File: config.mk
export PLATFORM = ihp-sg13g2
export DESIGN_NAME = logic_unit_arbiter
export DESIGN_NICKNAME = d
export VERILOG_FILES = /design/src/rtl/logic_unit_arbiter_pkg.sv /design/src/rtl/logic_unit_arbiter_rr_arbiter2.sv /design/src/rtl/logic_unit_arbiter.sv
export SDC_FILE = /design/constraint.sdc
export NUM_CORES = 1
export LEC_CHECK = 0
export BUFFER_PORTS_ARGS = -buffer_cell sg13g2_buf_4
export CAP_MARGIN = 30
export CORE_MARGIN = 18
export CORE_UTILIZATION = 47
export DETAILED_ROUTE_END_ITERATION = 6
export HOLD_SLACK_MARGIN = 0.15
export MAX_ROUTING_LAYER = Metal4
export PLACE_DENSITY = 0.82
export SETUP_SLACK_MARGIN = 0.15
export SYNTH_ARGS = -nofsm -noshare
export SYNTH_HDL_FRONTEND = slang
export SYNTH_HIERARCHICAL = 1
export SYNTH_SLANG_ARGS = --single-unit
File: constraint.sdc
create_clock -name clk -period 1.5 [get_ports clk]
set_clock_uncertainty 0.2 [all_clocks]
set_input_delay 0 -clock clk [delete_from_list [all_inputs] [get_ports clk]]
set_output_delay 0 -clock clk [all_outputs]
set_load 0.02 [all_outputs]
File: src/rtl/logic_unit_arbiter_pkg.sv
// Shared op-code constants and FSM state encoding for the two-port logic unit arbiter.
package logic_unit_arbiter_pkg;

    localparam logic [1:0] OP_AND = 2'b00;
    localparam logic [1:0] OP_OR  = 2'b01;
    localparam logic [1:0] OP_XOR = 2'b10;
    localparam logic [1:0] OP_ILL = 2'b11;

    typedef enum logic [1:0] {
        IDLE = 2'b00,
        EXEC = 2'b01,
        RESP = 2'b10
    } state_t;

endpackage

File: src/rtl/logic_unit_arbiter_rr_arbiter2.sv
// Two-way round-robin arbiter: on contention, the requester not granted last time wins.
module rr_arbiter2 (
    input  logic [1:0] valid,
    input  logic       last_grant,
    input  logic       en,
    output logic [1:0] grant,
    output logic       grant_id
);

    always_comb begin
        grant    = 2'b00;
        grant_id = 1'b0;
        if (en) begin
            case (valid)
                2'b01: grant = 2'b01;
                2'b10: begin
                    grant    = 2'b10;
                    grant_id = 1'b1;
                end
                2'b11: begin
                    if (last_grant) begin
                        grant = 2'b01;
                    end else begin
                        grant    = 2'b10;
                        grant_id = 1'b1;
                    end
                end
                default: grant = 2'b00;
            endcase
        end
    end

endmodule

File: src/rtl/logic_unit_arbiter.sv
// Shares one combinational logic unit between two requesters: accept, one settle cycle, then hold the response.
module logic_unit_arbiter
    import logic_unit_arbiter_pkg::*;
#(
    parameter int WIDTH = 64,
    parameter int OP_W  = 2
) (
    input  logic             clk,
    input  logic             reset,
    input  logic             req0_valid,
    input  logic             req1_valid,
    output logic             req0_ready,
    output logic             req1_ready,
    input  logic [OP_W-1:0]  req0_op,
    input  logic [OP_W-1:0]  req1_op,
    input  logic [WIDTH-1:0] req0_a,
    input  logic [WIDTH-1:0] req0_b,
    input  logic [WIDTH-1:0] req1_a,
    input  logic [WIDTH-1:0] req1_b,
    output logic [WIDTH-1:0] lu_a,
    output logic [WIDTH-1:0] lu_b,
    output logic [OP_W-1:0]  lu_op,
    input  logic [WIDTH-1:0] lu_out,
    output logic             resp_valid,
    input  logic             resp_ready,
    output logic             resp_id,
    output logic [WIDTH-1:0] resp_data,
    output logic             resp_err
);

    state_t     state;
    logic       last_grant;
    logic [1:0] grant;
    logic       grant_id;
    logic       accept;
    logic       illegal;

    rr_arbiter2 u_arb (
        .valid      ({req1_valid, req0_valid}),
        .last_grant (last_grant),
        .en         (state == IDLE),
        .grant      (grant),
        .grant_id   (grant_id)
    );

    assign req0_ready = grant[0];
    assign req1_ready = grant[1];
    assign accept     = |grant;
    assign illegal    = (lu_op == OP_W'(OP_ILL));
    assign resp_valid = (state == RESP);

    // lu_* are loaded only at accept, so they stay put for the whole settle cycle
    always_ff @(posedge clk or negedge reset) begin
        if (!reset) begin
            state      <= IDLE;
            last_grant <= 1'b1;
            lu_a       <= '0;
            lu_b       <= '0;
            lu_op      <= '0;
            resp_data  <= '0;
            resp_id    <= 1'b0;
            resp_err   <= 1'b0;
        end else begin
            case (state)
                IDLE: begin
                    if (accept) begin
                        state      <= EXEC;
                        last_grant <= grant_id;
                        resp_id    <= grant_id;
                        lu_a       <= grant_id ? req1_a  : req0_a;
                        lu_b       <= grant_id ? req1_b  : req0_b;
                        lu_op      <= grant_id ? req1_op : req0_op;
                    end
                end
                EXEC: begin
                    state     <= RESP;
                    resp_err  <= illegal;
                    resp_data <= illegal ? '0 : lu_out;
                end
                RESP: begin
                    if (resp_ready) begin
                        state <= IDLE;
                    end
                end
                default: state <= IDLE;
            endcase
        end
    end

endmodule
File: ihp-sg13g2_excerpts/config.mk
# Excerpt of ihp-sg13g2/config.mk
# A value set with ?= is a default, which the design's own settings replace.
export DONT_USE_CELLS += \
sg13g2_lgcp_1 \
sg13g2_sighold \
sg13g2_slgcp_1 \
sg13g2_dfrbp_2
export CORE_MARGIN ?= 17.5
export PLACE_DENSITY ?= 0.65
export MIN_ROUTING_LAYER    ?= Metal2
export MAX_ROUTING_LAYER    ?= Metal5
File: ihp-sg13g2_excerpts/tech.lef
# Excerpt of ihp-sg13g2/lef/sg13g2_tech.lef
LAYER Metal1
  TYPE ROUTING ;
  DIRECTION HORIZONTAL ;
  PITCH 0.42 ;
  WIDTH 0.16 ;
END Metal1
LAYER Metal2
  TYPE ROUTING ;
  DIRECTION VERTICAL ;
  PITCH 0.48 ;
  WIDTH 0.20 ;
END Metal2
LAYER Metal3
  TYPE ROUTING ;
  DIRECTION HORIZONTAL ;
  PITCH 0.42 ;
  WIDTH 0.20 ;
END Metal3
LAYER Metal4
  TYPE ROUTING ;
  DIRECTION VERTICAL ;
  PITCH 0.48 ;
  WIDTH 0.20 ;
END Metal4
LAYER Metal5
  TYPE ROUTING ;
  DIRECTION HORIZONTAL ;
  PITCH 0.42 ;
  WIDTH 0.20 ;
END Metal5
# Excerpt of ihp-sg13g2/lef/sg13g2_stdcell.lef
SITE CoreSite
  CLASS CORE ;
  SIZE 0.48 BY 3.78 ;
END CoreSite
File: ihp-sg13g2_excerpts/setRC.tcl
# Excerpt of ihp-sg13g2/setRC.tcl
# kohm/um and pF/um, for estimates until the routed wires are extracted.
set_layer_rc -layer Metal2 -resistance 2.53519E-03 -capacitance 1.69121E-04
set_layer_rc -layer Metal3 -resistance 1.54329E-03 -capacitance 1.82832E-04
set_layer_rc -layer Metal4 -resistance 6.31424E-04 -capacitance 1.66454E-04
set_layer_rc -layer Metal5 -resistance 6.84051E-04 -capacitance 8.57431E-05
set_wire_rc -signal -resistance 2.07259E-03 -capacitance 1.73072E-04
set_wire_rc -clock -resistance 2.48603E-03 -capacitance 1.44812E-04
File: ihp-sg13g2_excerpts/cells.lib
/* Excerpt of the cell library that the flow read, with its values unchanged. It holds, for a
   selection of cell families, the type with the most instances after synthesis of the first run.
   Some cells of the worst setup path after synthesis of the first run are included. Some of that
   path's arcs have their delay table, with only the index points near the path's slews and loads.
   Of an arc's conditions, only those that set its delay on the path are kept. The other tables are
   samples, cut to their first index points. Everything else is left out. */
/* ihp-sg13g2/lib/sg13g2_stdcell_typ_1p20V_25C.lib */
library (sg13g2_stdcell_typ_1p20V_25C) {
  delay_model : table_lookup;
  capacitive_load_unit (1,pf);
  leakage_power_unit : "1pW";
  time_unit : "1ns";
  voltage_unit : "1V";
  nom_temperature : 25;
  nom_voltage : 1.2;
  operating_conditions (sg13g2_stdcell_typ_1p20V_25C) {
    process : 1;
    temperature : 25;
    voltage : 1.2;
  }
  lu_table_template (TIMING_DELAY_7x7ds1) {
    variable_1 : input_net_transition;
    variable_2 : total_output_net_capacitance;
  }
  power_lut_template (passive_POWER_7x1ds1) {
    variable_1 : input_transition_time;
  }
  cell (sg13g2_a21oi_2) {
    area : 14.5152;
    pin (Y) {
      direction : "output";
      function : "!((A1*A2)+B1)";
      timing () {
        related_pin : "B1";
        timing_sense : negative_unate;
        timing_type : combinational;
        when : "(A1 * !A2)";
        cell_rise (TIMING_DELAY_7x7ds1) {
          index_1 ("0.0186, 0.0966, 0.174");
          index_2 ("0.001, 0.0468, 0.078");
          values ( \
            "0.0401992, 0.177198, 0.267732", \
            "0.0660543, 0.212434, 0.303201", \
            "0.0811689, 0.246335, 0.338157" \
          );
        }
      }
    }
    pin (A1) {
      direction : "input";
      capacitance : 0.00581304;
      rise_capacitance : 0.00575811;
      fall_capacitance : 0.00586796;
    }
    pin (A2) {
      direction : "input";
      capacitance : 0.00608028;
      rise_capacitance : 0.00617136;
      fall_capacitance : 0.0059892;
    }
    pin (B1) {
      direction : "input";
      capacitance : 0.00564011;
      rise_capacitance : 0.00578165;
      fall_capacitance : 0.00549856;
    }
  }
  cell (sg13g2_buf_1) {
    area : 7.2576;
    pin (X) {
      direction : "output";
      function : "A";
      timing () {
        related_pin : "A";
        timing_sense : positive_unate;
        timing_type : combinational;
        cell_rise (TIMING_DELAY_7x7ds1) {
          index_1 ("0.0186, 0.0966");
          index_2 ("0.001, 0.0234, 0.039");
          values ( \
            "0.0497009, 0.115315, 0.158891", \
            "0.0829743, 0.149228, 0.192875" \
          );
        }
      }
    }
    pin (A) {
      direction : "input";
      capacitance : 0.00226339;
      rise_capacitance : 0.00229273;
      fall_capacitance : 0.00223405;
    }
  }
  cell (sg13g2_buf_16) {
    area : 45.36;
    pin (X) {
      direction : "output";
      function : "A";
      timing () {
        related_pin : "A";
        timing_sense : positive_unate;
        timing_type : combinational;
        cell_rise (TIMING_DELAY_7x7ds1) {
          index_1 ("0.0186, 0.0966");
          index_2 ("0.001, 0.3744");
          values ( \
            "0.0559696, 0.129942", \
            "0.09361, 0.168776" \
          );
        }
      }
    }
    pin (A) {
      direction : "input";
      capacitance : 0.0170499;
      rise_capacitance : 0.0173358;
      fall_capacitance : 0.016764;
    }
  }
  cell (sg13g2_dfrbpq_1) {
    area : 48.9888;
    cell_leakage_power : 510.516;
    pin (Q) {
      direction : "output";
      function : "IQ";
      timing () {
        related_pin : "CLK";
        timing_sense : non_unate;
        timing_type : rising_edge;
        cell_fall (TIMING_DELAY_7x7ds1) {
          index_1 ("0.0186, 0.0966");
          index_2 ("0.001, 0.0234, 0.039");
          values ( \
            "0.154285, 0.209118, 0.243731", \
            "0.191894, 0.246853, 0.281603" \
          );
        }
      }
    }
    pin (CLK) {
      direction : "input";
      capacitance : 0.00276968;
      rise_capacitance : 0.00296935;
      fall_capacitance : 0.00253673;
      internal_power () {
        rise_power (passive_POWER_7x1ds1) {
          index_1 ("0.0186, 0.0966");
          values ( \
            "0.0110468, 0.0106605" \
          );
        }
      }
    }
    pin (D) {
      direction : "input";
      capacitance : 0.00141962;
      rise_capacitance : 0.00140953;
      fall_capacitance : 0.00142972;
    }
    pin (RESET_B) {
      direction : "input";
      capacitance : 0.00508666;
      rise_capacitance : 0.00509659;
      fall_capacitance : 0.00507838;
    }
    ff (IQ,IQN) {
      clear : "RESET_B'";
      clocked_on : "CLK";
      next_state : "D";
    }
  }
  cell (sg13g2_inv_1) {
    area : 5.4432;
    cell_leakage_power : 63.0032;
    pin (Y) {
      direction : "output";
      function : "!(A)";
    }
    pin (A) {
      direction : "input";
      capacitance : 0.00286745;
      rise_capacitance : 0.0029192;
      fall_capacitance : 0.00281571;
    }
  }
  cell (sg13g2_mux2_1) {
    area : 18.144;
    cell_leakage_power : 246.339;
    pin (X) {
      direction : "output";
      function : "(!S*A0)+(S*A1)";
      timing () {
        related_pin : "S";
        timing_sense : negative_unate;
        timing_type : combinational;
        when : "(A0 * !A1)";
        cell_fall (TIMING_DELAY_7x7ds1) {
          index_1 ("0.0186, 0.0966");
          index_2 ("0.001, 0.0234");
          values ( \
            "0.138607, 0.204684", \
            "0.171992, 0.237997" \
          );
        }
      }
    }
    pin (A0) {
      direction : "input";
      capacitance : 0.00278055;
      rise_capacitance : 0.00282301;
      fall_capacitance : 0.00273808;
    }
    pin (A1) {
      direction : "input";
      capacitance : 0.00288461;
      rise_capacitance : 0.0029269;
      fall_capacitance : 0.00284232;
    }
    pin (S) {
      direction : "input";
      capacitance : 0.00505031;
      rise_capacitance : 0.00509659;
      fall_capacitance : 0.00500403;
    }
  }
  cell (sg13g2_nand2_1) {
    area : 7.2576;
    cell_leakage_power : 81.2456;
    pin (Y) {
      direction : "output";
      function : "!(A*B)";
    }
    pin (A) {
      direction : "input";
      capacitance : 0.00288593;
      rise_capacitance : 0.00292764;
      fall_capacitance : 0.00284422;
    }
    pin (B) {
      direction : "input";
      capacitance : 0.00297812;
      rise_capacitance : 0.00309603;
      fall_capacitance : 0.0028602;
    }
  }
  cell (sg13g2_nand2_2) {
    area : 10.8864;
    pin (Y) {
      direction : "output";
      function : "!(A*B)";
      timing () {
        related_pin : "A";
        timing_sense : negative_unate;
        timing_type : combinational;
        cell_fall (TIMING_DELAY_7x7ds1) {
          index_1 ("0.0186, 0.0966");
          index_2 ("0.001, 0.0468");
          values ( \
            "0.027759, 0.128487", \
            "0.0486642, 0.169885" \
          );
        }
      }
    }
    pin (A) {
      direction : "input";
      capacitance : 0.00559162;
      rise_capacitance : 0.00568422;
      fall_capacitance : 0.00549903;
    }
    pin (B) {
      direction : "input";
      capacitance : 0.00571313;
      rise_capacitance : 0.00595231;
      fall_capacitance : 0.00547395;
    }
  }
  cell (sg13g2_nor2_2) {
    area : 10.8864;
    pin (Y) {
      direction : "output";
      function : "!(A+B)";
      timing () {
        related_pin : "A";
        timing_sense : negative_unate;
        timing_type : combinational;
        cell_rise (TIMING_DELAY_7x7ds1) {
          index_1 ("0.0186, 0.0966");
          index_2 ("0.001, 0.0234");
          values ( \
            "0.0393946, 0.106203", \
            "0.0627281, 0.136898" \
          );
        }
      }
    }
    pin (A) {
      direction : "input";
      capacitance : 0.00580332;
      rise_capacitance : 0.0057576;
      fall_capacitance : 0.00584904;
    }
    pin (B) {
      direction : "input";
      capacitance : 0.00560432;
      rise_capacitance : 0.00575112;
      fall_capacitance : 0.00545751;
    }
  }
}
* The excerpt's cells in the synthesized netlist of the first run
** Cells by type
- mux2_1 :: number 262, area 4753.7 µm²
- dfrbpq_1 :: number 199, area 9748.8 µm²
- inv_1 :: number 67, area 364.7 µm²
- nand2_1 :: number 65, area 471.7 µm²
- buf_16 :: number 8, area 362.9 µm²
- buf_1 :: number 3, area 21.8 µm²
- a21oi_2 :: number 2, area 29.0 µm²
- nand2_2 :: number 2, area 21.8 µm²
- nor2_2 :: number 1, area 10.9 µm²
- other types (10) :: number 108, area 1228.3 µm²
- all cells :: number 717, area 17013.6 µm²

* Worst setup path after synthesis of the first run, arc by arc
OpenSTA, ideal clock, no wires.
** Launch
- Kind :: flip-flop to flip-flop
- Clock arrival at the launching flip-flop :: 0.0000 ns
** Arcs
- dfrbpq_1 :: timing arc CLK->Q, edges rise->fall, slew at the input 0.0000 ns, fanout 3, output load 0.0116 pF, arc delay 0.1713 ns, arrival at the output 0.1713 ns
- nor2_2 :: timing arc A->Y, edges fall->rise, slew at the input 0.0449 ns, fanout 3, output load 0.0144 pF, arc delay 0.0886 ns, arrival at the output 0.2599 ns
- nand2_2 :: timing arc A->Y, edges rise->fall, slew at the input 0.0793 ns, fanout 1, output load 0.0055 pF, arc delay 0.0555 ns, arrival at the output 0.3154 ns
- a21oi_2 :: timing arc B1->Y, edges fall->rise, slew at the input 0.0401 ns, fanout 2, output load 0.0050 pF, arc delay 0.0594 ns, arrival at the output 0.3747 ns
- buf_1 :: timing arc A->X, edges rise->rise, slew at the input 0.0500 ns, fanout 2, output load 0.0230 pF, arc delay 0.1278 ns, arrival at the output 0.5025 ns
- nor2_1 :: timing arc B->Y, edges rise->fall, slew at the input 0.1022 ns, fanout 1, output load 0.0055 pF, arc delay 0.0598 ns, arrival at the output 0.5623 ns
- nor2b_2 :: timing arc A->Y, edges fall->rise, slew at the input 0.0472 ns, fanout 1, output load 0.0087 pF, arc delay 0.0621 ns, arrival at the output 0.6244 ns
- buf_8 :: timing arc A->X, edges rise->rise, slew at the input 0.0585 ns, fanout 7, output load 0.0647 pF, arc delay 0.1003 ns, arrival at the output 0.7247 ns
- buf_16 :: timing arc A->X, edges rise->rise, slew at the input 0.0466 ns, fanout 10, output load 0.1366 pF, arc delay 0.0965 ns, arrival at the output 0.8212 ns
- buf_16 :: timing arc A->X, edges rise->rise, slew at the input 0.0484 ns, fanout 10, output load 0.0510 pF, arc delay 0.0803 ns, arrival at the output 0.9016 ns
- mux2_1 :: timing arc S->X, edges rise->fall, slew at the input 0.0279 ns, fanout 1, output load 0.0014 pF, arc delay 0.1438 ns, arrival at the output 1.0454 ns
** End of the path
- Arrival time :: 1.0454 ns
- Required time :: 1.1779 ns
- Slack :: 0.1326 ns

==> results of run 1 <==
[cell usage after synthesis]
library cell	n	share of area, %
nand2_2	2	0.13
nor2b_2	1	0.075
a21oi_2	2	0.17
dfrbpq_1	199	57
mux2_1	262	28
inv_1	67	2.1
nor2b_1	1	0.053
buf_1	3	0.13
buf_4	10	0.85
nand2_1	65	2.8
nand2b_1	3	0.16
buf_8	13	1.8
nor2_1	1	0.043
a21o_1	1	0.075
and2_1	1	0.053
o21ai_1	64	3.4
buf_2	13	0.69
nor2_2	1	0.064
buf_16	8	2.1
[what timing repair did]
item	4_1_cts
hold buffers	279
pin swaps	1
endpoints found under the setup margin	172
gates resized for setup	67
setup buffers	16
endpoints found under the hold margin	382
[cells by family after synthesis]
logic type,after synthesis
mux,262
buf+inv,114
simple gates,75
compound gates,67
flops,199
[per-stage QoR]
step           util, %  TNS (ns)  hold slack, ns  instance area, sq um  setup WS (ns)
2_1_floorplan        -         0          -0.132                 17000          0.167
3_3_place_gp      69.7         0         -0.0258                 25000         0.0506
3_5_place_dp      69.7     -3.12         -0.0244                 25000         -0.175
4_1_cts           88.8         0          -0.302                 31800          0.108
==> summary.md, run 1 <==
| Metric | Value |
|---|---|
| Status | `did not finish` |
| Failed at | `global routing (5_1_grt)` |
| Stop err | `[ERROR DPL-0038] Utilization greater than 100%, impossible to legalize` |
| Inserted Clock Buffers | `49` |
| Die H | `226 um` |
| I/O Buffers | `527` |
| Mean post-synth cell area | `23.7 sq um` |
| Compound-cell area share of the yosys netlist | `3.66%` |
| Worst ep type | `register input` |
| Number of I/O pins | `528` |
| Max clock buf depth | `3` |
| Synth Warn # | `4` |
| Post-synth cell types | `19` |
| Post-synthesis cell count | `717` |
| Initial core utilization | `47.5%` |
| DP HPWL | `40700 um` |
| Sequential share of the synthesized area | `57.3%` |
| Simple-gate share of the synthesized area | `3.35%` |
| Proportion of synthesized area in mux cells | `27.9%` |
| Synthesized flop and latch total | `199` |
| Netlist Area Pre-Place | `0.0170 sq mm` |
| # H-tree levels | `5` |
| Clock sinks | `199` |
| Die Wd | `226 um` |
| Clk root buf | `buf_8` |
| XOR/XNOR share of the synthesized area | `0%` |
| Syn nets | `1046` |
| Placed cells | `1312` |
| GRT repair_timing worst endpoint | `lu_b[32]$_DFFE_PN0P_/D` |
| Largest family of logic cells by synthesized area | `multiplexers` |
| Row count | `50` |
| GP Congestion | `0.810` |
| Largest net degree at the start of global routing | `17` |
==> run 2, diff against run 1 <==
--- a/config.mk
+++ b/config.mk
@@ -8,12 +8,9 @@
 export BUFFER_PORTS_ARGS = -buffer_cell sg13g2_buf_4
 export CAP_MARGIN = 30
 export CORE_MARGIN = 18
-export CORE_UTILIZATION = 47
+export CORE_UTILIZATION = 40
 export DETAILED_ROUTE_END_ITERATION = 6
-export HOLD_SLACK_MARGIN = 0.15
-export MAX_ROUTING_LAYER = Metal4
-export PLACE_DENSITY = 0.82
-export SETUP_SLACK_MARGIN = 0.15
+export PLACE_DENSITY_LB_ADDON = 0.15
 export SYNTH_ARGS = -nofsm -noshare
 export SYNTH_HDL_FRONTEND = slang
 export SYNTH_HIERARCHICAL = 1
==> run 2 against run 1 <==
  * The flow now finishes, with violations (fanout limit)
  * Synthesized area is the same
  * Synthesized cell count is the same
==> summary.md, run 2 <==
| Metric | Value |
|---|---|
| Post-synth cell types | `19 (unchanged)` |
| Share of cells above drive strength 1 | `36.1%` |
| Final min period | `1.50 ns` |
| Core area | `0.0420 sq mm` |
| Sw frac | `27.8%` |
| Post-CTS setup buffers | `0 (-16)` |
| Critical Path RT | `1.54 ns` |
| Max stage delay on crit path | `0.21 ns` |
| Filler cells | `1308` |
| Area Overhead vs Synth | `92.8%` |
| Clk root buf | `buf_8` |
| Final Hold Viols | `0` |
| Top Registers | `lu_a (64), lu_b (64), resp_data (64)` |
| Synth Warn # | `4 (unchanged)` |
| I/O Buffers | `527 (unchanged)` |
| Crit share post-route | `99.8%` |
| Initial core utilization | `40.5% (-7.0 points)` |
| Final ANT Viol Nets | `0` |
| Max clock buf depth | `3 (unchanged)` |
| Netlist Area Pre-Place | `0.0170 sq mm (unchanged)` |
| Ys flop type | `dfrbpq_1` |
| Status | `complete, but fails checks` |
| Critical-path maximum fanout | `8` |
| Slowest-stage cell, CP | `mux2_1` |
| Drt pass-1 iters | `5` |
| Clk pwr share | `17.4%` |
| GP Congestion | `0.612 (-24%)` |
| Top cells by area, synth | `dfrbpq_1 (57%), mux2_1 (28%), o21ai_1 (3.4%)` |
| Die H | `242 um (+7.1%)` |
| Starting DRT DRC Count | `728` |
| Post-synthesis cell count | `717 (unchanged)` |
| Cell breakdown of the critical path | `nor2_2, nand2_2, a21oi_2, buf_8, buf_8, buf_2, mux2_1, mux2_1` |
| Power share of the combinational group | `40.4%` |
| Commonest non-fill, non-tap cell in the layout | `buf_4` |
| CP bufs+invs | `3` |
| FF-to-FF setup slack | `0.003 ns` |
| CTS tree | `done` |
| Mean post-synth cell area | `23.7 sq um (unchanged)` |
| Peak supply drop | `13400 uV` |
| Synth top area share | `57.3% (unchanged)` |
| Design Power | `28.2 mW` |
| DRC viols | `0` |
| Diodes inserted | `0` |
| Total grt overflow | `0` |
| Critical Path AT | `1.54 ns` |
| Max-fanout violation count | `1` |
| Seq pwr share | `42.2%` |
| Max Cap Viol | `0` |
| Setup crit end kind | `flop` |
| Highest-count cells in the layout ignoring fill and taps | `buf_4 (546), dlygate4sd3_1 (383), mux2_1 (262), dfrbpq_1 (199), inv_1 (74)` |
| Sequential share of the synthesized area | `57.3% (unchanged)` |
| Largest net degree at the start of global routing | `17` |
| Violated checks | `fanout limit` |
| GRT Total Usage | `12.8%` |
| Clock sinks | `199 (unchanged)` |
| Die Wd | `242 um (+7.1%)` |
| Hold Path Class | `input port to flop` |
| Die ar. | `0.0587 sq mm` |
| Number of I/O pins | `528 (unchanged)` |
| First-pass GRT wire length | `83100 um` |
| Most frequent cells after synthesis | `mux2_1 (262), dfrbpq_1 (199), inv_1 (67)` |
| CP top delay family | `buffers and inverters` |
| Measured slew at the worst slew-check pin | `0.251 ns` |
| Clock Pin Slew Worst Setup and Hold Paths | `0.03 ns` |
| Synthesized flop and latch total | `199 (unchanged)` |
| Final slew viol count | `0` |
| CP Launch Type | `flop` |
| # H-tree levels | `5 (unchanged)` |
| Syn nets | `1046 (unchanged)` |
| Leakage | `1050 nW` |
| Inserted Clock Buffers | `49 (unchanged)` |
| Routed WL | `66200 um` |
| DP HPWL | `40200 um (-1.3%)` |
| DR vias | `10007` |
| Layout Nets | `2078` |
| Placed cells | `1315 (+0.23%)` |
| NetSw | `7.84 mW` |
| Crit path kind | `flop to flop` |
| Vias in the first global route | `9913` |
| Routed wire per std cell | `37.8 um` |
| Rel. slew slack | `90.0%` |
| PD cells | `858 mW/mm^2` |
| Final setup viols | `0` |
| Achievable frequency | `668 MHz` |
| Post-synth top area cell | `dfrbpq_1` |
| DR vias/cell | `5.71` |
| Row count | `54 (+8.0%)` |
| Tapcell Cnt | `0` |
| Initial antenna violation count | `0` |
| Most frequent cell after synthesis | `mux2_1` |
| Clock Latency Late Sink | `0.37 ns` |
| Non-Filler Instances | `1754` |
| Internal power | `20.3 mW` |
-- run 2: cell counts after synthesis --
Identical to the previous run, type by type.
-- run 2: kinds of logic (layout without fill, tap and decap cells) --
group	after synthesis	after routing	share of synthesized area, %
compound gates	67	67	3.66
buf+inv	114	1151	7.75
flops	199	199	57.3
mux	262	262	27.9
simple gates	75	75	3.35
-- run 2: worst paths after layout --
kind	startpoint	end	cells past startpoint
min in group asynchronous	reset	lu_b[49]$_DFFE_PN0P_	2
worst max register to register	state[1]$_DFFE_PN0P_	lu_a[1]$_DFFE_PN0P_	8
worst max-delay path	state[1]$_DFFE_PN0P_	lu_a[1]$_DFFE_PN0P_	8
worst min-delay path	lu_out[38]	resp_data[38]$_DFFE_PN0P_	4
worst min register to register	resp_data[42]$_DFFE_PN0P_	resp_data[42]$_DFFE_PN0P_	2
max in group asynchronous	reset	lu_a[6]$_DFFE_PN0P_	4
-- run 2: power by group through the flow --
stage | registers, mW | clock network [mW] | logic (mW)
after floorplan | 12.9 | 0 | 4.46
after global placement | 11.8 | 0 | 10.1
after detailed placement | 11.8 | 0 | 10.3
after CTS | 11.7 | 4.86 | 10.7
after global routing | 12.0 | 5.13 | 11.9
final | 11.9 | 4.89 | 11.4
-- run 2: area by class of cell --
class	count	area, sq um	area share, %
timing repair buffer	1028	15200	46.3
multi-input combinational	404	5950	18.1
clock inverter	7	38.1	0.116
sequential	199	9750	29.7
inverter	67	365	1.11
clock buffer	49	1500	4.58
-- run 2: per-stage QoR --
stage               setup TNS (ns)  area (sq um)  hold slack [ns]  worst slack (ns)  utilization [%]
floorplan                        0         17000           -0.132             0.133                -
global placement                 0         24900          -0.0244            0.0709             59.3
detailed placement               0         24900          -0.0227            0.0437             59.3
CTS                              0         31000           -0.294            0.0232             73.7
global route                -0.132         32800         0.000719           -0.0449             78.0
finish                           0         32800           0.0145           0.00330             78.0
-- run 2: timing repair --
| action | in CTS | in global routing |
|---|---|---|
| endpoints found under the hold margin | 252 | 108 |
| gates resized for setup | 0 | 16 |
| endpoints found under the setup margin | 0 | 51 |
| hold buffers | 275 | 108 |
-- run 2: worst register-to-register path: stages, from the launching register on --
cell and delay [ns]:
dfrbpq_1 0.19, nor2_2 0.10, nand2_2 0.06, a21oi_2 0.09, buf_8 0.12, buf_8 0.10
buf_2 0.16, mux2_1 0.21, mux2_1 0.16
-- run 2: layer usage --
metal | vias to the layer above | global-route usage, % | wire, um
Metal1 | 4672 | - | -
Metal4 | 4 | 0.872 | 3860
Metal2 | 4939 | 32.1 | 35300
Metal5 | - | 0 | 9
Metal3 | 392 | 19.7 | 27100
Note: power is estimated with default switching activity, not from simulation.
==> run 3, diff against run 2 <==
==> constraint.sdc (replaced) <==
create_clock -name clk -period 1.5 [get_ports clk]
set_clock_uncertainty 0.2 [all_clocks]
set_input_delay 0.15 -clock clk [delete_from_list [all_inputs] [get_ports clk]]
set_output_delay 0.15 -clock clk [all_outputs]
set_load 0.02 [all_outputs]
==> run 3 against run 2 <==
  * The flow finishes with violations (fanout limit, setup timing)
  * Register-to-register slack barely moved
  * Cell area shrank 1.6%
  * Via count fell by 2.5%
  * Critical path depth increased by 1
  * Count of clock-buffer cells in the layout unchanged
  * Die area is the same
  * Routed wire length shrank 3.8%
  * Fmax fell by 0.40%
  * Sequential power about the same
  * Combinational power about the same
  * Clock power down 0.8%
  * Highest routed layer unchanged
==> summary.md, run 3 (same netlist as run 2, synthesis figures left out) <==
| Metric | Value |
|---|---|
| Minimum setup slack in the final design | `-0.00268 ns (-0.00597 ns)` |
| Setup crit end kind | `flop` |
| Area Overhead vs Synth | `89.8%` |
| DRC viols | `0 (unchanged)` |
| Drt pass-1 iters | `5 (unchanged)` |
| Highest-count cells in the layout ignoring fill and taps | `buf_4 (537), dlygate4sd3_1 (327), mux2_1 (261), dfrbpq_1 (197), inv_1 (74)` |
| Clk root buf | `buf_8` |
| Non-Filler Instances | `1713 (-2.3%)` |
| Clock sinks | `199 (unchanged)` |
| Die Wd | `242 um (unchanged)` |
| Tapcell Cnt | `0 (unchanged)` |
| PD cells | `877 mW/mm^2 (+2.2%)` |
| CP Launch Type | `flop` |
| Routed WL | `63700 um (-3.8%)` |
| Critical Path RT | `1.54 ns (about the same)` |
| CTS tree | `done` |
| Final Hold Viols | `0 (unchanged)` |
| Core area | `0.0420 sq mm (unchanged)` |
| Rel. slew slack | `90.1% (about the same)` |
| Final slew viol count | `0 (unchanged)` |
| Critical Path AT | `1.55 ns (about the same)` |
| Leakage | `1070 nW (+1.9%)` |
| DR vias/cell | `5.70 (-0.17%)` |
| Vias in the first global route | `9897 (-0.16%)` |
| Starting DRT DRC Count | `658 (-9.6%)` |
| First-pass GRT wire length | `82500 um (-0.62%)` |
| Placed cells | `1321 (+0.46%)` |
| DP HPWL | `40300 um (+0.22%)` |
| RSZ-0062 raised after global routing | `true` |
| Clock Latency Late Sink | `0.37 ns (about the same)` |
| Fin area | `0.0323 sq mm (-1.6%)` |
| Initial antenna violation count | `0 (unchanged)` |
| Largest net degree at the start of global routing | `17 (unchanged)` |
| Number of I/O pins | `528 (unchanged)` |
| Design Power | `28.3 mW (+0.63%)` |
| Die H | `242 um (unchanged)` |
| Max-fanout violation count | `1 (unchanged)` |
| # H-tree levels | `5 (unchanged)` |
| GP Congestion | `0.627 (+2.4%)` |
| Achievable frequency | `665 MHz (-0.40%)` |
| Max Cap Viol | `0 (unchanged)` |
| Layout Nets | `2037 (-2.0%)` |
| Share of cells above drive strength 1 | `38.2% (+2.1 points)` |
| Final setup viols | `1 (+1)` |
| Die ar. | `0.0587 sq mm (unchanged)` |
| Violated checks | `fanout limit, setup timing` |
| Hold Path Class | `input port to flop` |
| Final ANT Viol Nets | `0 (unchanged)` |
| Measured slew at the worst slew-check pin | `0.249 ns (-0.00123 ns)` |
| DR vias | `9756 (-2.5%)` |
| Routed wire per std cell | `37.2 um (-1.5%)` |
| Inserted Clock Buffers | `49 (unchanged)` |
| Total grt overflow | `0 (unchanged)` |
| Peak supply drop | `15400 uV (+15%)` |
| Crit path kind | `flop to flop` |
| Status | `complete, but fails checks` |
| Clock Pin Slew Worst Setup and Hold Paths | `0.03 ns (about the same)` |
| Area post-placement | `0.0250 sq mm (+0.26%)` |
| Row count | `54 (unchanged)` |
| GRT Total Usage | `12.8% (-0.079 points)` |
| Final min period | `1.50 ns (+0.00597 ns)` |
| Critical-path maximum fanout | `8 (unchanged)` |
| Top Registers | `lu_a (64), lu_b (64), resp_data (64)` |
| Max clock buf depth | `3 (unchanged)` |
| I/O Buffers | `527 (unchanged)` |
| Diodes inserted | `0 (unchanged)` |
| Initial core utilization | `40.5% (unchanged)` |
| Final hold slack | `0.0597 ns (+0.0452 ns)` |
| Crit share post-route | `100% (+0.40 points)` |
| Commonest non-fill, non-tap cell in the layout | `buf_4` |
[run 3: cell count changes in the layout (fill, tap and decap cells not counted), moves of 2 or more]
| cell | change |
|---|---|
| dfrbpq_2 | +2 |
| dlygate4sd3_1 | -56 |
| dfrbpq_1 | -2 |
| buf_8 | +8 |
| buf_2 | +11 |
| buf_16 | +5 |
| buf_4 | -9 |
[run 3: path summary, 6_finish.rpt]
check / from / endpoint / slack [ns] / cells past startpoint
max in group asynchronous: reset / lu_b[63]$_DFFE_PN0P_ / 0.30 / 5
min: req0_valid / state[0]$_DFFE_PN0P_ / 0.06 / 7
max reg2reg: state[0]$_DFFE_PN0P_ / lu_a[3]$_DFFE_PN0P_ / -0.003 / 9
min reg2reg: resp_data[52]$_DFFE_PN0P_ / resp_data[52]$_DFFE_PN0P_ / 0.08 / 2
max: state[0]$_DFFE_PN0P_ / lu_a[3]$_DFFE_PN0P_ / -0.003 / 9
min in group asynchronous: reset / resp_data[48]$_DFFE_PN0P_ / 0.31 / 3
[run 3: critical path: stages, from the launching register on]
cell and delay, ns:
dfrbpq_2 0.19, nor2_2 0.09, nand2_2 0.07, a21oi_2 0.10
buf_2 0.11, buf_8 0.09, buf_8 0.09, buf_2 0.11
mux2_1 0.19, mux2_1 0.13
[run 3: layout make-up]
| type | instances | area (sq um) |
|---|---|---|
| Clock buffer | 49 | 1500 |
| Timing Repair Buffer | 987 | 14700 |
| Sequential cell | 199 | 9750 |
| Fill cell | 1374 | 9740 |
| Inverter | 67 | 365 |
| Multi-Input combinational cell | 404 | 5960 |
| Clock inverter | 7 | 38.1 |
[run 3: metrics by stage]
| step | setup WS (ns) | TNS (ns) | utilization [%] |
|---|---|---|---|
| 2_1_floorplan | 0.133 | 0 | - |
| 3_3_place_gp | 0.0423 | 0 | 59.4 |
| 3_5_place_dp | 0.00417 | 0 | 59.5 |
| 4_1_cts | 0.00280 | 0 | 73.9 |
| 5_1_grt | -0.0682 | -0.616 | 76.8 |
| 6_report | -0.00268 | -0.00268 | 76.8 |
[run 3: what timing repair did]
item	4_1_cts	5_1_grt
gates resized for setup	2	49
setup buffers	1	8
pin swaps	1	2
hold endpoints to repair	211	51
cloned	0	0
hold buffers	276	51
setup endpoints to repair	8	94
[run 3: layer usage]
layer / global-route usage [%] / part of all wire, % / wire length [um] / vias to the layer above
Metal5: 0 / 0.014 / 9 / -
Metal4: 0.626 / 4.2 / 2700 / 2
Metal3: 19.7 / 42 / 26600 / 350
Metal2: 32.0 / 54 / 34400 / 4815
Metal1: - / - / - / 4589
[run 3: power breakdown]
part | internal [mW] | switching, mW
clock | 3.18 | 1.66
combinational | 6.56 | 5.05
sequential | 10.8 | 1.08
total | 20.5 | 7.79
==> run 4, diff against run 3 <==
--- a/config.mk
+++ b/config.mk
@@ -9,6 +9,7 @@
 export CAP_MARGIN = 30
 export CORE_MARGIN = 18
 export CORE_UTILIZATION = 40
+export CTS_CLUSTER_SIZE = 5
 export DETAILED_ROUTE_END_ITERATION = 6
 export PLACE_DENSITY_LB_ADDON = 0.15
 export SYNTH_ARGS = -nofsm -noshare
==> constraint.sdc (replaced) <==
create_clock -name clk -period 1.2 [get_ports clk]
set_clock_uncertainty 0.2 [all_clocks]
set_input_delay 0.12 -clock clk [delete_from_list [all_inputs] [get_ports clk]]
set_output_delay 0.12 -clock clk [all_outputs]
set_load 0.02 [all_outputs]
==> run 4 against run 3 <==
  * The flow still finishes with violations (fanout limit, setup timing)
  * Core utilization grew 4.4 points
  * Sequential power grew 24%
  * Final cell count up 2.1%
  * Cell area grew 5.7%
  * Fmax up 3.2%
  * Setup slack worse by 0.25 ns
  * Power is 34% higher
  * Clock power up 26%
  * Register-to-register slack lost 0.25 ns
  * Routed wire length rose by 3.9%
  * Sequential share of layout area down 1.6 points
  * Via count increased by 0.72%
  * Largest cell class unchanged
  * Largest power group is now combinational cells
==> summary.md, run 4 (same netlist as run 2, synthesis figures left out) <==
| Metric | Value |
|---|---|
| Max-fanout violation count | `1 (unchanged)` |
| DR vias/cell | `5.62 (-1.4%)` |
| Inserted Clock Buffers | `49 (unchanged)` |
| Starting DRT DRC Count | `647 (-1.7%)` |
| Critical-path maximum fanout | `8 (unchanged)` |
| GP Congestion | `0.630 (+0.56%)` |
| Max stage delay on crit path | `0.20 ns (about the same)` |
| CP Launch Type | `flop` |
| Crit share post-route | `121% (+21 points)` |
| Drt pass-1 iters | `4 (-1)` |
| Core area | `0.0420 sq mm (unchanged)` |
| DR vias | `9826 (+0.72%)` |
| Routed WL | `66200 um (+3.9%)` |
| Violated checks | `fanout limit, setup timing` |
| Achievable frequency | `687 MHz (+3.2%)` |
| Rel. slew slack | `89.5% (-0.60 points)` |
| Area Overhead vs Synth | `101%` |
| NetSw | `10.2 mW (+31%)` |
| Reg area | `0.00975 sq mm (about the same)` |
| Final hold slack | `0.0868 ns (+0.0271 ns)` |
| Die H | `242 um (unchanged)` |
| Design Power | `38.1 mW (+34%)` |
| Tapcell Cnt | `0 (unchanged)` |
| Multi-input logic area | `0.00596 sq mm (about the same)` |
| DRC viols | `0 (unchanged)` |
| Crit path kind | `flop to flop` |
| Leakage | `1010 nW (-5.3%)` |
| Fin util | `81.2% (+4.4 points)` |
| Commonest non-fill, non-tap cell in the layout | `buf_4` |
| # H-tree levels | `5 (unchanged)` |
| Final Hold Viols | `0 (unchanged)` |
| Vias in the first global route | `10212 (+3.2%)` |
| Highest-count cells in the layout ignoring fill and taps | `buf_4 (526), dlygate4sd3_1 (326), mux2_1 (260), dfrbpq_1 (198), inv_1 (74)` |
| Cell breakdown of the critical path | `nor2_2, buf_2, nand2_2, a21oi_2, nor2_2, nor2b_2, buf_8, buf_16, buf_16, mux2_2` |
| Seq pwr share | `39.0% (-2.9 points)` |
| Initial core utilization | `40.5% (unchanged)` |
| Share of cells above drive strength 1 | `40.1% (+1.9 points)` |
| Row count | `54 (unchanged)` |
| Final slew viol count | `0 (unchanged)` |
| Critical Path RT | `1.25 ns (-0.29 ns)` |
| Clock Latency Late Sink | `0.37 ns (about the same)` |
| Max Cap Viol | `0 (unchanged)` |
| PD cells | `1120 mW/mm^2 (+27%)` |
| Power share of the combinational group | `44.9% (+3.9 points)` |
| Clock Pin Slew Worst Setup and Hold Paths | `0.03 ns (about the same)` |
| Top Registers | `lu_a (64), lu_b (64), resp_data (64)` |
| CTS tree | `done` |
| Setup crit end kind | `flop` |
| Non-Filler Instances | `1749 (+2.1%)` |
| Dpl ws | `-0.355 ns (-0.359 ns)` |
| Placed cells | `1328 (+0.53%)` |
| Max clock buf depth | `3 (unchanged)` |
| Largest net degree at the start of global routing | `17 (unchanged)` |
| Internal power | `27.8 mW (+35%)` |
| Layout Nets | `2073 (+1.8%)` |
| Clk root buf | `buf_8` |
| First-pass GRT wire length | `86600 um (+4.9%)` |
| Die ar. | `0.0587 sq mm (unchanged)` |
| Die Wd | `242 um (unchanged)` |
| Routed wire per std cell | `37.9 um (+1.8%)` |
| Initial antenna violation count | `0 (unchanged)` |
| Status | `complete, but fails checks` |
| Clk pwr share | `16.1% (-1.0 points)` |
| RSZ-0062 raised after global routing | `true` |
| Measured slew at the worst slew-check pin | `0.264 ns (+0.0150 ns)` |
| Final ANT Viol Nets | `0 (unchanged)` |
| Peak supply drop | `26700 uV (+73%)` |
| Final setup viols | `152 (+151)` |
| Total grt overflow | `0 (unchanged)` |
| Critical Path AT | `1.50 ns (-0.05 ns)` |
| Filler cells | `1231 (-10%)` |
| Slowest-stage cell, CP | `mux2_2` |
| Hold Path Class | `flop to flop` |
| DP HPWL | `40700 um (+1.0%)` |
| Clock sinks | `199 (unchanged)` |
| Minimum setup slack in the final design | `-0.256 ns (-0.253 ns)` |
| GRT Total Usage | `13.4% (+0.67 points)` |
| Diodes inserted | `0 (unchanged)` |
| Sw frac | `26.9% (-0.59 points)` |
| Final min period | `1.46 ns (-0.0469 ns)` |
| Number of I/O pins | `528 (unchanged)` |
| I/O Buffers | `527 (unchanged)` |
-- run 4: cell types whose count changed in the layout (fill, tap and decap cells not counted), sizes merged --
cell,before,now
buf,709,746
dlygate4sd3,327,326
-- run 4: repair_timing --
item,4_1_cts,5_1_grt
pin swaps,3,12
endpoints found under the hold margin,234,44
hold buffers,282,44
setup endpoints to repair,145,193
setup buffers,22,27
gates resized for setup,70,73
-- run 4: layout make-up --
type                    instances  share of cell area, %
clock buffers                  49                   4.41
multi-input cells             404                   17.5
repair buffers               1023                   48.4
flip-flops and latches        199                   28.6
inverters                      67                   1.07
clock inverters                 7                  0.112
-- run 4: path summary, 6_finish.rpt --
| check | startpoint | endpoint | slack, ns | cells past startpoint |
|---|---|---|---|---|
| setup / recovery | state[1]$_DFFE_PN0P_ | lu_b[0]$_DFFE_PN0P_ | -0.26 | 10 |
| hold / removal | resp_data[37]$_DFFE_PN0P_ | resp_data[37]$_DFFE_PN0P_ | 0.09 | 2 |
| setup reg to reg | state[1]$_DFFE_PN0P_ | lu_b[0]$_DFFE_PN0P_ | -0.26 | 10 |
| hold reg to reg | resp_data[37]$_DFFE_PN0P_ | resp_data[37]$_DFFE_PN0P_ | 0.09 | 2 |
| max in group asynchronous | reset | lu_b[50]$_DFFE_PN0P_ | 0.12 | 4 |
| min in group asynchronous | reset | resp_data[4]$_DFFE_PN0P_ | 0.27 | 3 |
-- run 4: worst max-delay path: cells and delay by family (launching register included) --
family,cells,cell delay (ns)
simple gates,4,0.28
buf+inv,4,0.39
compound gates,1,0.08
flops,1,0.18
mux,1,0.20
-- run 4: power groups by stage --
| stage | registers, mW | logic (mW) | clock network [mW] |
|---|---|---|---|
| global placement | 14.7 | 13.5 | 0 |
| detailed placement | 14.7 | 13.6 | 0 |
| global route | 15.1 | 17.8 | 6.43 |
| CTS | 14.7 | 15.4 | 6.11 |
| floorplan | 16.2 | 5.61 | 0 |
| finish | 14.8 | 17.1 | 6.13 |
-- run 4: metrics by stage --
| stage | area, sq um | TNS [ns] |
|---|---|---|
| after floorplan | 17000 | -13.16 |
| after global placement | 25600 | -20.11 |
| after detailed placement | 25600 | -24.44 |
| after CTS | 32600 | -23.82 |
| after global routing | 34100 | -40.62 |
| final | 34100 | -26.29 |
-- run 4: metal layers --
layer,wire length [um],up-vias,track usage (%)
Metal5,78,-,0.0594
Metal4,2630,2,0.738
Metal3,28200,288,21.0
Metal2,35300,4880,33.2
Metal1,-,4656,-
